## src/rtl/truth_table_sweep_pkg.sv

```systemverilog
// Shared definitions for the truth-table sweeper.
//   state_t          : sweep FSM states
//   NUM_VECTORS      : number of input combinations of a 3-input circuit
//   IDX_W            : width of the vector index (drives abc directly)
//   CNT_W            : width of the settle counter (SETTLE_CYCLES 0..15)
//   lowest_mismatch(): index of the lowest differing bit, 0 when equal
package truth_table_sweep_pkg;

    localparam int NUM_VECTORS = 8;
    localparam int IDX_W       = 3;
    localparam int CNT_W       = 4;

    typedef enum logic [1:0] {
        ST_IDLE,
        ST_SETTLE,
        ST_SAMPLE,
        ST_DONE
    } state_t;

    // Scans from the top down so the last hit is the lowest index.
    function automatic logic [IDX_W-1:0] lowest_mismatch(
        input logic [NUM_VECTORS-1:0] a,
        input logic [NUM_VECTORS-1:0] b
    );
        logic [IDX_W-1:0] r;
        r = '0;
        for (int i = NUM_VECTORS - 1; i >= 0; i--) begin
            if (a[i] != b[i]) r = IDX_W'(i);
        end
        return r;
    endfunction

endpackage

```

## src/rtl/truth_table_sweep.sv

```systemverilog
// Walks a 3-input combinational circuit through all 8 input vectors, waits
// SETTLE_CYCLES+1 cycles per vector for the output to settle, samples it,
// and compares the captured truth table against a golden table.
//   clk, rst_n  : clock, asynchronous active-low reset
//   start       : request a sweep (only looked at in IDLE)
//   expected    : golden truth table, latched when the sweep is accepted
//   y_in        : output of the circuit under test
//   abc         : drive to the circuit under test (abc[2]=A .. abc[0]=C)
//   busy        : high while settling/sampling
//   done        : one-cycle pulse when the sweep completes
//   truth       : captured truth table, held in IDLE
//   pass        : captured table matches the latched golden table
//   first_fail  : lowest mismatching vector, 0 on pass
module truth_table_sweep
    import truth_table_sweep_pkg::*;
#(
    parameter int SETTLE_CYCLES = 2
) (
    input  logic                   clk,
    input  logic                   rst_n,
    input  logic                   start,
    input  logic [NUM_VECTORS-1:0] expected,
    input  logic                   y_in,
    output logic [IDX_W-1:0]       abc,
    output logic                   busy,
    output logic                   done,
    output logic [NUM_VECTORS-1:0] truth,
    output logic                   pass,
    output logic [IDX_W-1:0]       first_fail
);

    localparam logic [CNT_W-1:0] SETTLE_LD = CNT_W'(SETTLE_CYCLES);
    localparam logic [IDX_W-1:0] LAST_IDX  = IDX_W'(NUM_VECTORS - 1);

    state_t                  state;
    logic [IDX_W-1:0]        idx;
    logic [CNT_W-1:0]        cnt;
    logic [NUM_VECTORS-1:0]  exp_q;
    logic [NUM_VECTORS-1:0]  truth_nxt;

    // The index register is the circuit drive; it only moves on SAMPLE, so
    // abc is stable across each vector's settle and sample cycles.
    assign abc = idx;

    // Table including the bit being sampled this cycle, so the final compare
    // on entry to DONE sees vector 7.
    always_comb begin
        truth_nxt      = truth;
        truth_nxt[idx] = y_in;
    end

    always_ff @(posedge clk or negedge rst_n) begin
        if (!rst_n) begin
            state      <= ST_IDLE;
            idx        <= '0;
            cnt        <= '0;
            exp_q      <= '0;
            truth      <= '0;
            busy       <= 1'b0;
            done       <= 1'b0;
            pass       <= 1'b0;
            first_fail <= '0;
        end else begin
            done <= 1'b0;
            case (state)
                ST_IDLE: begin
                    if (start) begin
                        exp_q      <= expected;
                        truth      <= '0;
                        idx        <= '0;
                        cnt        <= SETTLE_LD;
                        busy       <= 1'b1;
                        pass       <= 1'b0;
                        first_fail <= '0;
                        state      <= ST_SETTLE;
                    end
                end
                ST_SETTLE: begin
                    // Counter runs SETTLE_CYCLES..0, giving SETTLE_CYCLES+1 cycles.
                    if (cnt == '0) state <= ST_SAMPLE;
                    else           cnt   <= cnt - 1'b1;
                end
                ST_SAMPLE: begin
                    truth <= truth_nxt;
                    if (idx == LAST_IDX) begin
                        // idx stays at 7 so abc holds until the next start.
                        busy       <= 1'b0;
                        done       <= 1'b1;
                        pass       <= (truth_nxt == exp_q);
                        first_fail <= lowest_mismatch(truth_nxt, exp_q);
                        state      <= ST_DONE;
                    end else begin
                        idx   <= idx + 1'b1;
                        cnt   <= SETTLE_LD;
                        state <= ST_SETTLE;
                    end
                end
                ST_DONE: begin
                    // start is deliberately not looked at here.
                    state <= ST_IDLE;
                end
                default: state <= ST_IDLE;
            endcase
        end
    end

endmodule

```

## config.mk

```make
export PLATFORM = asap7
export DESIGN_NAME = truth_table_sweep
export DESIGN_NICKNAME = d
export VERILOG_FILES = /design/src/rtl/truth_table_sweep_pkg.sv /design/src/rtl/truth_table_sweep.sv
export SDC_FILE = /design/constraint.sdc
export NUM_CORES = 1
export LEC_CHECK = 0
export ABC_AREA = 1
export BUFFER_PORTS_ARGS = -buffer_cell BUFx2_ASAP7_75t_R
export CORE_UTILIZATION = 60
export CORNER = TC
export CTS_BUF_LIST = BUFx8_ASAP7_75t_R
export CTS_CLUSTER_SIZE = 20
export DETAILED_ROUTE_END_ITERATION = 7
export PLACE_DENSITY = 0.8
export SLEW_MARGIN = 20
export SYNTH_ARGS = -nofsm -noshare
export SYNTH_HDL_FRONTEND = slang
export SYNTH_SLANG_ARGS = --single-unit
```

## constraint.sdc

```tcl
# times in ps, capacitances in fF
create_clock -name clk -period 330 [get_ports clk]
set_input_delay 33 -clock clk [delete_from_list [all_inputs] [get_ports clk]]
set_output_delay 33 -clock clk [all_outputs]
set_load 0.5 [all_outputs]
```

==> summary.txt, run 1 <==
Outcome
  • Status: completed

Synth
  • XOR/XNOR share of the synthesized area: 0.0294
  • Simple logic cell fraction of the synthesized area: 0.247
  • Adder-cell share of the synthesized area: 0
  • YS warnings: 1
  • Largest family of logic cells by synthesized area: simple AND/OR/NAND/NOR gates
  • Count of cell types in the netlist: 30
  • Syn Std Cell Area: 28.3 µm²
  • Synth top area cells: DFFASRHQNx1 (42%), NOR2x1 (6.2%), AOI21x1 (4.9%)
  • Yosys top cell by area: DFFASRHQNx1
  • FF+latch count, synth: 31
  • Syn_area_per_cell: 0.143 µm²
  • Cells after Synth: 198
  • Sequential area share after synthesis: 0.415
  • Yosys top cell area share: 0.415
  • Compound-cell area share of the yosys netlist: 0.191

Drt
  • Via density: just under 6
  • Wire length per cell: 1.49 µm
  • DRC violations left: 0
  • Vias after detailed routing: 1,863
  • Routed WL: 467 µm
  • Antenna Nets Post-Route: 0
  • DRT Pass-1 Iters: 4
  • Initial DRC Count: 14

Floorplanning
  • Die area: between 70 and 80 µm²
  • Die X-Extent: ~8.9 µm
  • Die Y: 8.87 µm
  • Ports: 29
  • Total core area: 45.9 µm²
  • Row Count: 25
  • Initial Utilization: 0.616

Global routing
  • All-Layer GR Usage: 0.0812
  • Largest net degree at the start of global routing: 32
  • Overflow after GRT: 0
  • Number of global-route vias before repair: 1,773
  • Wire length of the first global-routing pass: 790 µm

Critical path
  • CP max-delay cell: DFFASRHQNx1
  • CP peak stage delay: 91 ps
  • Crit-path most repeated cell: NOR2x2
  • WS Path Type: flop to flop
  • Startpoint types: flop
  • Worst setup EP type: flop
  • Critical path buffers and inverters: 3
  • Critical path data required time: around 360 ps
  • Crit-path max FO: 10
  • Crit path max-delay family: flip-flops
  • Crit path cell chain: INVx6, NAND2x2, AND2x4, NOR2x2, XOR2x1, NOR2x2, INVx2, NOR2x2, INVx2, OAI21x1
  • WP data arrival: 320 ps

Finish
  • Area Growth Syn to Fin: 19.1%
  • # fillers: 255
  • Layout Nets: 275
  • Commonest cells after routing, fill and taps aside: DFFASRHQNx1 (31), TIEHIx1 (31), INVx1 (30), BUFx2 (28), NOR2x1 (20)
  • Ant diodes: 0
  • Design area: 33.7 µm²
  • Post-route insts no fill: 314
  • Share of cells above drive strength 1: 0.292

STA
  • Final Hold Fails: 0
  • Final setup viols: 0
  • Min Tclk post-route: slightly below 300 ps
  • Setup tns final: 0 ps
  • Final period utilization: 0.881
  • Rel. slew slack: 0.573
  • F_max: around 3400 MHz
  • Measured slew at the worst slew-check pin: 137 ps
  • RSZ-0062 raised after global routing: no
  • Slew Viols, Final: 0
  • Clk_skew: 2.06 ps

Run
  • Max_cap viols: 0

Power and ir drop
  • Total Power: between 0.0006 and 0.0007 W
  • PwrDens: 18,700 nW/µm²
  • Leakage: 23.3 nW
  • Worst vdd ir: between 0.003 and 0.004 V

Clock network
  • # resized after CTS: 0
  • Sink Count: 31
  • TritonCTS clock tree: done
  • Hold Buf Count CTS: 0
  • Clk slew on worst S/H paths: 15 ps
  • Htree depth: 2
  • Number of CTS-inserted buffers: 5
  • Clock Tree Root: BUFx8
  • Setup Buffers After CTS: 0
  • Later-pin clock latency in the skew report: around 47 ps
  • Max Root-Sink Buffers: 2

Placed design
  • I/O Buffers: 28
  • Post-DP Area: 32.5 µm²
  • Post-DP HPWL: 361 µm
  • Dpl cells: 306
  • Gp weighted congestion: 0.525

Hold path
  • Min-delay worst type: input pin to flop
[Yosys cell counts]
| cell type | count |
|---|---|
| AND3x1 | 4 |
| INVx3 | 1 |
| NOR2x2 | 8 |
| AO21x2 | 1 |
| OAI21x1 | 10 |
| OAI22x1 | 1 |
| DFFASRHQNx1 | 31 |
| INVx6 | 1 |
| AND2x2 | 3 |
| BUFx12f | 3 |
| NAND2x1 | 15 |
| INVx8 | 1 |
| OR3x1 | 2 |
| INVx5 | 1 |
| NAND2x2 | 6 |
| TIEHIx1 | 1 |
| AO21x1 | 14 |
| INVx2 | 4 |
| NAND3x1 | 6 |
| INVx1 | 30 |
| AO32x1 | 9 |
| AOI21x1 | 12 |
| AND2x4 | 1 |
| XOR2x2 | 3 |
| XOR2x1 | 1 |
| OA21x2 | 3 |
| NOR2x1 | 20 |
| BUFx6f | 2 |
| BUFx2 | 3 |
| XNOR2x1 | 1 |
[final timing paths]
| path | to | depth (start not counted) | startpoint | slack, ps |
|---|---|---|---|---|
| max in group asynchronous | cnt[2] | 1 | rst_n | 293 |
| min in group asynchronous | exp_q[7] | 1 | rst_n | 7 |
| worst max-delay path | pass | 10 | abc[2] | 39 |
| worst max register to register | pass | 10 | abc[2] | 39 |
| worst min-delay path | exp_q[1] | 2 | expected[1] | 6 |
| worst min register to register | cnt[3] | 1 | cnt[3] | 54 |
[worst reg2reg max path, stage delays in order (launching register included)]
cell	delay (ps)
DFFASRHQNx1	91
INVx6	28
NAND2x2	24
AND2x4	23
NOR2x2	11
XOR2x1	32
NOR2x2	18
INVx2	12
NOR2x2	13
INVx2	9
OAI21x1	12
[layer usage]
metal  up-vias  GRT usage  routed length [µm]  share of wire
M1         722          -                   -              -
M2        1021      0.169                 169           0.36
M3         101      0.167                 236           0.51
M4          19     0.0307                  44          0.094
M5           0     0.0299                  17          0.036
M6           0          0                   0              0
M7           -          0                   0              0
[metrics by stage]
step	worst slack [ps]	hold slack [ps]	util
3_5_place_dp	37.8	54.6	0.708
3_3_place_gp	39.7	54.8	0.708
6_report	39.3	5.95	0.734
2_1_floorplan	55.7	11.8	-
4_1_cts	39.8	6.24	0.734
5_1_grt	29.3	5.85	0.734
[cells by family after synthesis]
logic type,after synthesis
compound gates,50
xor+xnor,5
buf+inv,46
flops,31
other cells,1
simple gates,65
[layout make-up]
class / count / area (µm²) / share of cell area
Inverter: 38 / 1.98 / 0.0588
Tap cell: 50 / 1.46 / 0.0433
Sequential cell: 31 / 11.8 / 0.349
Clock buffer: 6 / 1.05 / 0.0312
Timing Repair Buffer: 36 / 2.74 / 0.0814
Clock inverter: 2 / 0.131 / 0.00389
Multi-Input combinational cell: 120 / 13.2 / 0.392
Tie cell: 31 / 1.36 / 0.0402
[state kept, by name, indices dropped and copies added, names as in the netlist]
name,flops
busy,1
exp_q,8
state,2
first_fail,3
done,1
truth,8
abc,3
pass,1
cnt,4
[power by group]
group	switching [W]	total [W]	internal, W
Sequential	0.0000293	0.000172	0.000142
Clock	0.0000407	0.000104	0.0000634
Combinational	0.000210	0.000354	0.000144
Total	0.000280	0.000630	0.000350
Note: power is estimated with default switching activity, not from simulation.
==> run 2, diff against run 1 <==
--- a/config.mk
+++ b/config.mk
@@ -6,7 +6,7 @@
 export NUM_CORES = 1
 export LEC_CHECK = 0
 export ABC_AREA = 1
-export BUFFER_PORTS_ARGS = -buffer_cell BUFx2_ASAP7_75t_R
+export BUFFER_PORTS_ARGS = -buffer_cell BUFx3_ASAP7_75t_R
 export CORE_UTILIZATION = 60
 export CORNER = TC
 export CTS_BUF_LIST = BUFx8_ASAP7_75t_R
==> run 2 against run 1 <==
Against the previous run:
- maximum frequency is essentially flat
- clock power grew 6%
- power grew 1.8%
- critical endpoint unchanged
- largest cell class unchanged
- largest power group unchanged
==> summary.txt, run 2 (same netlist as run 1, synthesis figures left out) <==
Outcome
  • Status: completed

Drt
  • WL M3: 232 µm
  • DRT Pass-1 Iters: 2
  • Routed WL: 463 µm
  • Antenna Nets Post-Route: 0
  • Routed length on M2: 167 µm
  • Vias after detailed routing: around 1,900
  • DRC violations left: 0
  • Via density: 5.92
  • Initial DRC Count: 37
  • Routed wl M4: 49 µm
  • Wire length per cell: ~1.5 µm
  • Max layer used: M5

Placed design
  • Dpl cells: 306
  • I/O Buffers: 28
  • Gp weighted congestion: 0.536
  • Post-DP Area: 32.9 µm²
  • Post-DP HPWL: roughly 370 µm

Run
  • Max_cap viols: 0

STA
  • RSZ-0062 raised after global routing: no
  • Rel. slew slack: 0.705
  • Hold slack: 5.78 ps
  • Setup tns final: 0 ps
  • Slew Viols, Final: 0
  • Final period utilization: 0.881
  • Final setup viols: 0
  • Clk_skew: 1.66 ps
  • Measured slew at the worst slew-check pin: 94.3 ps
  • Final Hold Fails: 0
  • F_max: approximately 3400 MHz
  • Min Tclk post-route: 291 ps

Clock network
  • # resized after CTS: 0
  • Hold Buf Count CTS: 1
  • TritonCTS clock tree: done
  • Max Root-Sink Buffers: 2
  • Setup Buffers After CTS: 0
  • Clk slew on worst S/H paths: 14 ps
  • Clock Tree Root: BUFx8
  • Htree depth: 2
  • Number of CTS-inserted buffers: 5
  • Sink Count: 31
  • Later-pin clock latency in the skew report: approximately 46 ps

Critical path
  • Startpoint types: flop
  • Critical path data required time: 358 ps
  • WS Path Type: flop to flop
  • WP data arrival: around 320 ps
  • Crit-path max FO: 10
  • Worst setup EP type: flop

Hold path
  • Min-delay worst type: input pin to flop

Floorplanning
  • Total core area: 45.9 µm²
  • Die Y: 8.87 µm
  • Initial Utilization: 0.616
  • Ports: 29
  • Row Count: 25
  • Die X-Extent: 8.87 µm
  • Die area: between 70 and 80 µm²

Global routing
  • Largest net degree at the start of global routing: 32
  • Overflow after GRT: 0
  • Number of global-route vias before repair: 1,744
  • Wire length of the first global-routing pass: 791 µm
  • All-Layer GR Usage: 0.0807

Power and ir drop
  • Combinational Power Share: 0.560
  • Sequential power share: 0.268
  • Net load switching power: between 0.0002 and 0.0003 W
  • Worst vdd ir: ~0.0043 V
  • Power share of the clock group: 0.172
  • Leakage: 24.9 nW
  • Sw frac: 0.432
  • PwrDens: ~19,000 nW/µm²
  • Internal power: 0.000365 W

Finish
  • Design area: roughly 34 µm²
  • Post-route insts no fill: 315
  • Layout Nets: 276
  • Ant diodes: 0
  • Commonest cells after routing, fill and taps aside: BUFx3 (36), INVx1 (31), DFFASRHQNx1 (31), TIEHIx1 (31), NOR2x1 (20)
  • Share of cells above drive strength 1: 0.291
  • Area Growth Syn to Fin: 21.1%
  • Final core occ: 0.746
  • Most common cell after layout, fill and taps aside: BUFx3
  • Largest registers: exp_q x8, truth x8, cnt x4
==> run 2: metal layers <==
metal / up-vias / track usage
M7: - / 0
M4: 20 / 0.0312
M5: 0 / 0.0238
M2: 1013 / 0.174
M6: 0 / 0
M3: 106 / 0.164
M1: 725 / -
==> run 2: layout make-up <==
| type | instances | area (µm²) |
|---|---|---|
| repair buffers | 37 | 3.22 |
| multi-input cells | 120 | 13.2 |
| clock buffers | 7 | 1.22 |
| well taps | 50 | 1.46 |
| fillers | 254 | 11.7 |
| inverters | 38 | 1.98 |
| flip-flops and latches | 31 | 11.8 |
| clock inverters | 1 | 0.0437 |
| tie cells | 31 | 1.36 |
==> run 2: worst paths after layout <==
| kind | from | slack [ps] | cells past startpoint | to |
|---|---|---|---|---|
| worst max-delay path | abc[2] | 39 | 10 | pass |
| worst min-delay path | expected[7] | 6 | 2 | exp_q[7] |
| worst max register to register | abc[2] | 39 | 10 | pass |
| worst min register to register | cnt[2] | 55 | 1 | cnt[2] |
| max in group asynchronous | rst_n | 293 | 2 | cnt[3] |
| min in group asynchronous | rst_n | 12 | 2 | exp_q[7] |
==> run 2: stage by stage <==
| stage | setup WS (ps) | total power, W |
|---|---|---|
| final | 39.4 | 0.000642 |
| after global routing | 29.2 | 0.000665 |
| after CTS | 39.8 | 0.000644 |
| after detailed placement | 37.2 | 0.000532 |
| after global placement | 39.1 | 0.000529 |
| after floorplan | 55.7 | 0.000491 |
==> run 2: worst max-delay path: stages, from the launching register on <==
cell and delay (ps):
DFFASRHQNx1 91, INVx6 28, NAND2x2 23, AND2x4 23, NOR2x2 11, XOR2x1 32, NOR2x2 17, INVx2 11
NOR2x2 13, INVx2 9, OAI21x1 12
==> run 2: power by group through the flow <==
stage	Combinational, W	Clock (W)	Sequential, W
global route	0.000376	0.000114	0.000175
finish	0.000359	0.000110	0.000172
detailed placement	0.000358	0	0.000174
floorplan	0.000320	0	0.000171
global placement	0.000355	0	0.000173
CTS	0.000361	0.000111	0.000172
==> run 3, diff against run 2 <==
--- a/config.mk
+++ b/config.mk
@@ -7,12 +7,14 @@
 export LEC_CHECK = 0
 export ABC_AREA = 1
 export BUFFER_PORTS_ARGS = -buffer_cell BUFx3_ASAP7_75t_R
-export CORE_UTILIZATION = 60
+export CELL_PAD_IN_SITES_DETAIL_PLACEMENT = 1
+export CELL_PAD_IN_SITES_GLOBAL_PLACEMENT = 1
+export CORE_UTILIZATION = 48
 export CORNER = TC
 export CTS_BUF_LIST = BUFx8_ASAP7_75t_R
 export CTS_CLUSTER_SIZE = 20
 export DETAILED_ROUTE_END_ITERATION = 7
-export PLACE_DENSITY = 0.8
+export PLACE_DENSITY = 0.87
 export SLEW_MARGIN = 20
 export SYNTH_ARGS = -nofsm -noshare
 export SYNTH_HDL_FRONTEND = slang
==> run 3 against run 2 <==
Against the previous run:
- routed wire length is 13% higher
- worst setup slack worse by 6.3 ps
- power is 2.4% lower
- first-iteration DRC count is 19% lower
- non-clock buffer count stayed put
- combinational power is 1% higher
- die area is 19% higher
- register-to-register slack worse by 6 ps
- critical endpoint unchanged
==> summary.txt, run 3 (same netlist as run 1, synthesis figures left out) <==
Outcome
  • Status: completed

Floorplanning
  • Die Y: 9.68 µm
  • Die area: 93.7 µm²
  • Initial Utilization: 0.492
  • Row Count: 28
  • Total core area: 57.6 µm²
  • Ports: 29
  • Die X-Extent: 9.68 µm

STA
  • Rel. slew slack: 0.712
  • F_max: 3370 MHz
  • Measured slew at the worst slew-check pin: 92.1 ps
  • Final setup viols: 0
  • RSZ-0062 raised after global routing: no
  • Slew Viols, Final: 0
  • Setup tns final: 0 ps
  • Final period utilization: 0.900
  • Min Tclk post-route: 297 ps
  • Clk_skew: roughly 1.8 ps
  • Final Hold Fails: 0

Drt
  • Initial DRC Count: 30
  • Wire length per cell: 1.63 µm
  • DRT Pass-1 Iters: 2
  • DRC violations left: 0
  • Routed WL: 522 µm
  • Antenna Nets Post-Route: 0
  • Vias after detailed routing: about 1,900
  • Via density: about 5.9

Global routing
  • Overflow after GRT: 0
  • All-Layer GR Usage: 0.0774
  • Largest net degree at the start of global routing: 32
  • Number of global-route vias before repair: between 1,500 and 2,000
  • Wire length of the first global-routing pass: 882 µm

Clock network
  • Number of CTS-inserted buffers: 5
  • Later-pin clock latency in the skew report: approximately 46 ps
  • Sink Count: 31
  • Max Root-Sink Buffers: 2
  • Clock Tree Root: BUFx8
  • Clk slew on worst S/H paths: 14 ps
  • TritonCTS clock tree: done
  • Htree depth: 2
  • Setup Buffers After CTS: 0

Critical path
  • Critical path data required time: 371 ps
  • Crit path max-delay family: simple AND/OR/NAND/NOR gates
  • CP max-delay cell: DFFASRHQNx1
  • Crit-path max FO: 5
  • Crit path cell chain: BUFx3, AND3x1, NOR2x1, AO21x1, XNOR2x1, NAND2x1, NOR2x2, NAND2x2, OAI21x1
  • Startpoint types: flop
  • R2R setup slack: 33 ps
  • CP peak stage delay: 79 ps
  • Critical path buffers and inverters: 1
  • WP data arrival: 337 ps
  • Worst setup EP type: flop
  • WS Path Type: flop to flop

Hold path
  • Min-delay worst type: input pin to flop

Finish
  • Design area: ~34 µm²
  • Share of cells above drive strength 1: 0.287
  • Area Growth Syn to Fin: 20.8%
  • Layout Nets: about 280
  • Commonest cells after routing, fill and taps aside: BUFx3 (36), INVx1 (32), DFFASRHQNx1 (31), TIEHIx1 (31), NOR2x1 (20)
  • # fillers: 418
  • Largest registers: exp_q x8, truth x8, cnt x4
  • Ant diodes: 0
  • Most common cell after layout, fill and taps aside: BUFx3

Power and ir drop
  • Leakage: about 24 nW
  • PwrDens: about 18,000 nW/µm²
  • Power share of the clock group: 0.146
  • Sequential power share: 0.274
  • Net load switching power: 0.000280 W
  • Worst vdd ir: 0.00404 V
  • Sw frac: 0.447
  • Combinational Power Share: 0.581
  • Internal power: 0.000346 W

Placed design
  • Post-DP Area: 33.1 µm²
  • Post-DP HPWL: 418 µm
  • I/O Buffers: 28
  • Gp weighted congestion: 0.544

Run
  • Max_cap viols: 0
## run 3: cell count changes in the layout (fill, tap and decap cells not counted), sizes merged
| cell | before | now |
|---|---|---|
| BUF | 44 | 42 |
| INV | 39 | 41 |
## run 3: timing repair
action / 4_1_cts / 5_1_grt
hold buffers: 1 / 0
hold endpoints to repair: 21 / 0
gates resized for setup: 0 / 0
## run 3: power by group through the flow
stage	Sequential [W]	Clock (W)	Combinational, W
2_1_floorplan	0.000171	0	0.000320
3_5_place_dp	0.000173	0	0.000364
4_1_cts	0.000172	0.0000927	0.000365
6_report	0.000171	0.0000912	0.000363
3_3_place_gp	0.000173	0	0.000359
5_1_grt	0.000174	0.0000962	0.000381
## run 3: layer usage
layer / global-route usage / up-vias / routed length (µm) / share of wire
M7: 0 / - / 0 / 0
M6: 0 / 0 / 0 / 0
M5: 0.0277 / 0 / 19 / 0.036
M4: 0.0266 / 22 / 42 / 0.080
M3: 0.156 / 90 / 264 / 0.51
M2: 0.169 / 1052 / 195 / 0.37
M1: - / 725 / - / -
## run 3: final timing paths
kind | start | end | cells past startpoint
hold / removal | expected[4] | exp_q[4] | 2
min in group asynchronous | rst_n | cnt[0] | 2
setup reg to reg | abc[2] | pass | 9
setup / recovery | abc[2] | pass | 9
hold reg to reg | cnt[3] | cnt[3] | 1
max in group asynchronous | rst_n | pass | 2
## run 3: cell type report
type / count / area [µm²] / share of cell area
multi-input cells: 120 / 13.2 / 0.387
flip-flops and latches: 31 / 11.8 / 0.344
repair buffers: 37 / 3.22 / 0.0942
inverters: 38 / 1.98 / 0.0580
well taps: 56 / 1.63 / 0.0478
tie cells: 31 / 1.36 / 0.0397
clock buffers: 5 / 0.875 / 0.0256
clock inverters: 3 / 0.146 / 0.00426
## run 3: through the flow
stage | total power (W) | hold slack (ps) | instances | util | setup slack (ps)
2_1_floorplan | 0.000491 | 11.8 | 228 | - | 55.7
3_3_place_gp | 0.000532 | 48.8 | 312 | 0.575 | 38.3
3_5_place_dp | 0.000537 | 48.6 | 312 | 0.575 | 34.4
4_1_cts | 0.000630 | 5.54 | 321 | 0.594 | 32.7
5_1_grt | 0.000651 | 4.97 | 321 | 0.594 | 21.3
6_report | 0.000626 | 5.98 | 321 | 0.594 | 33.1
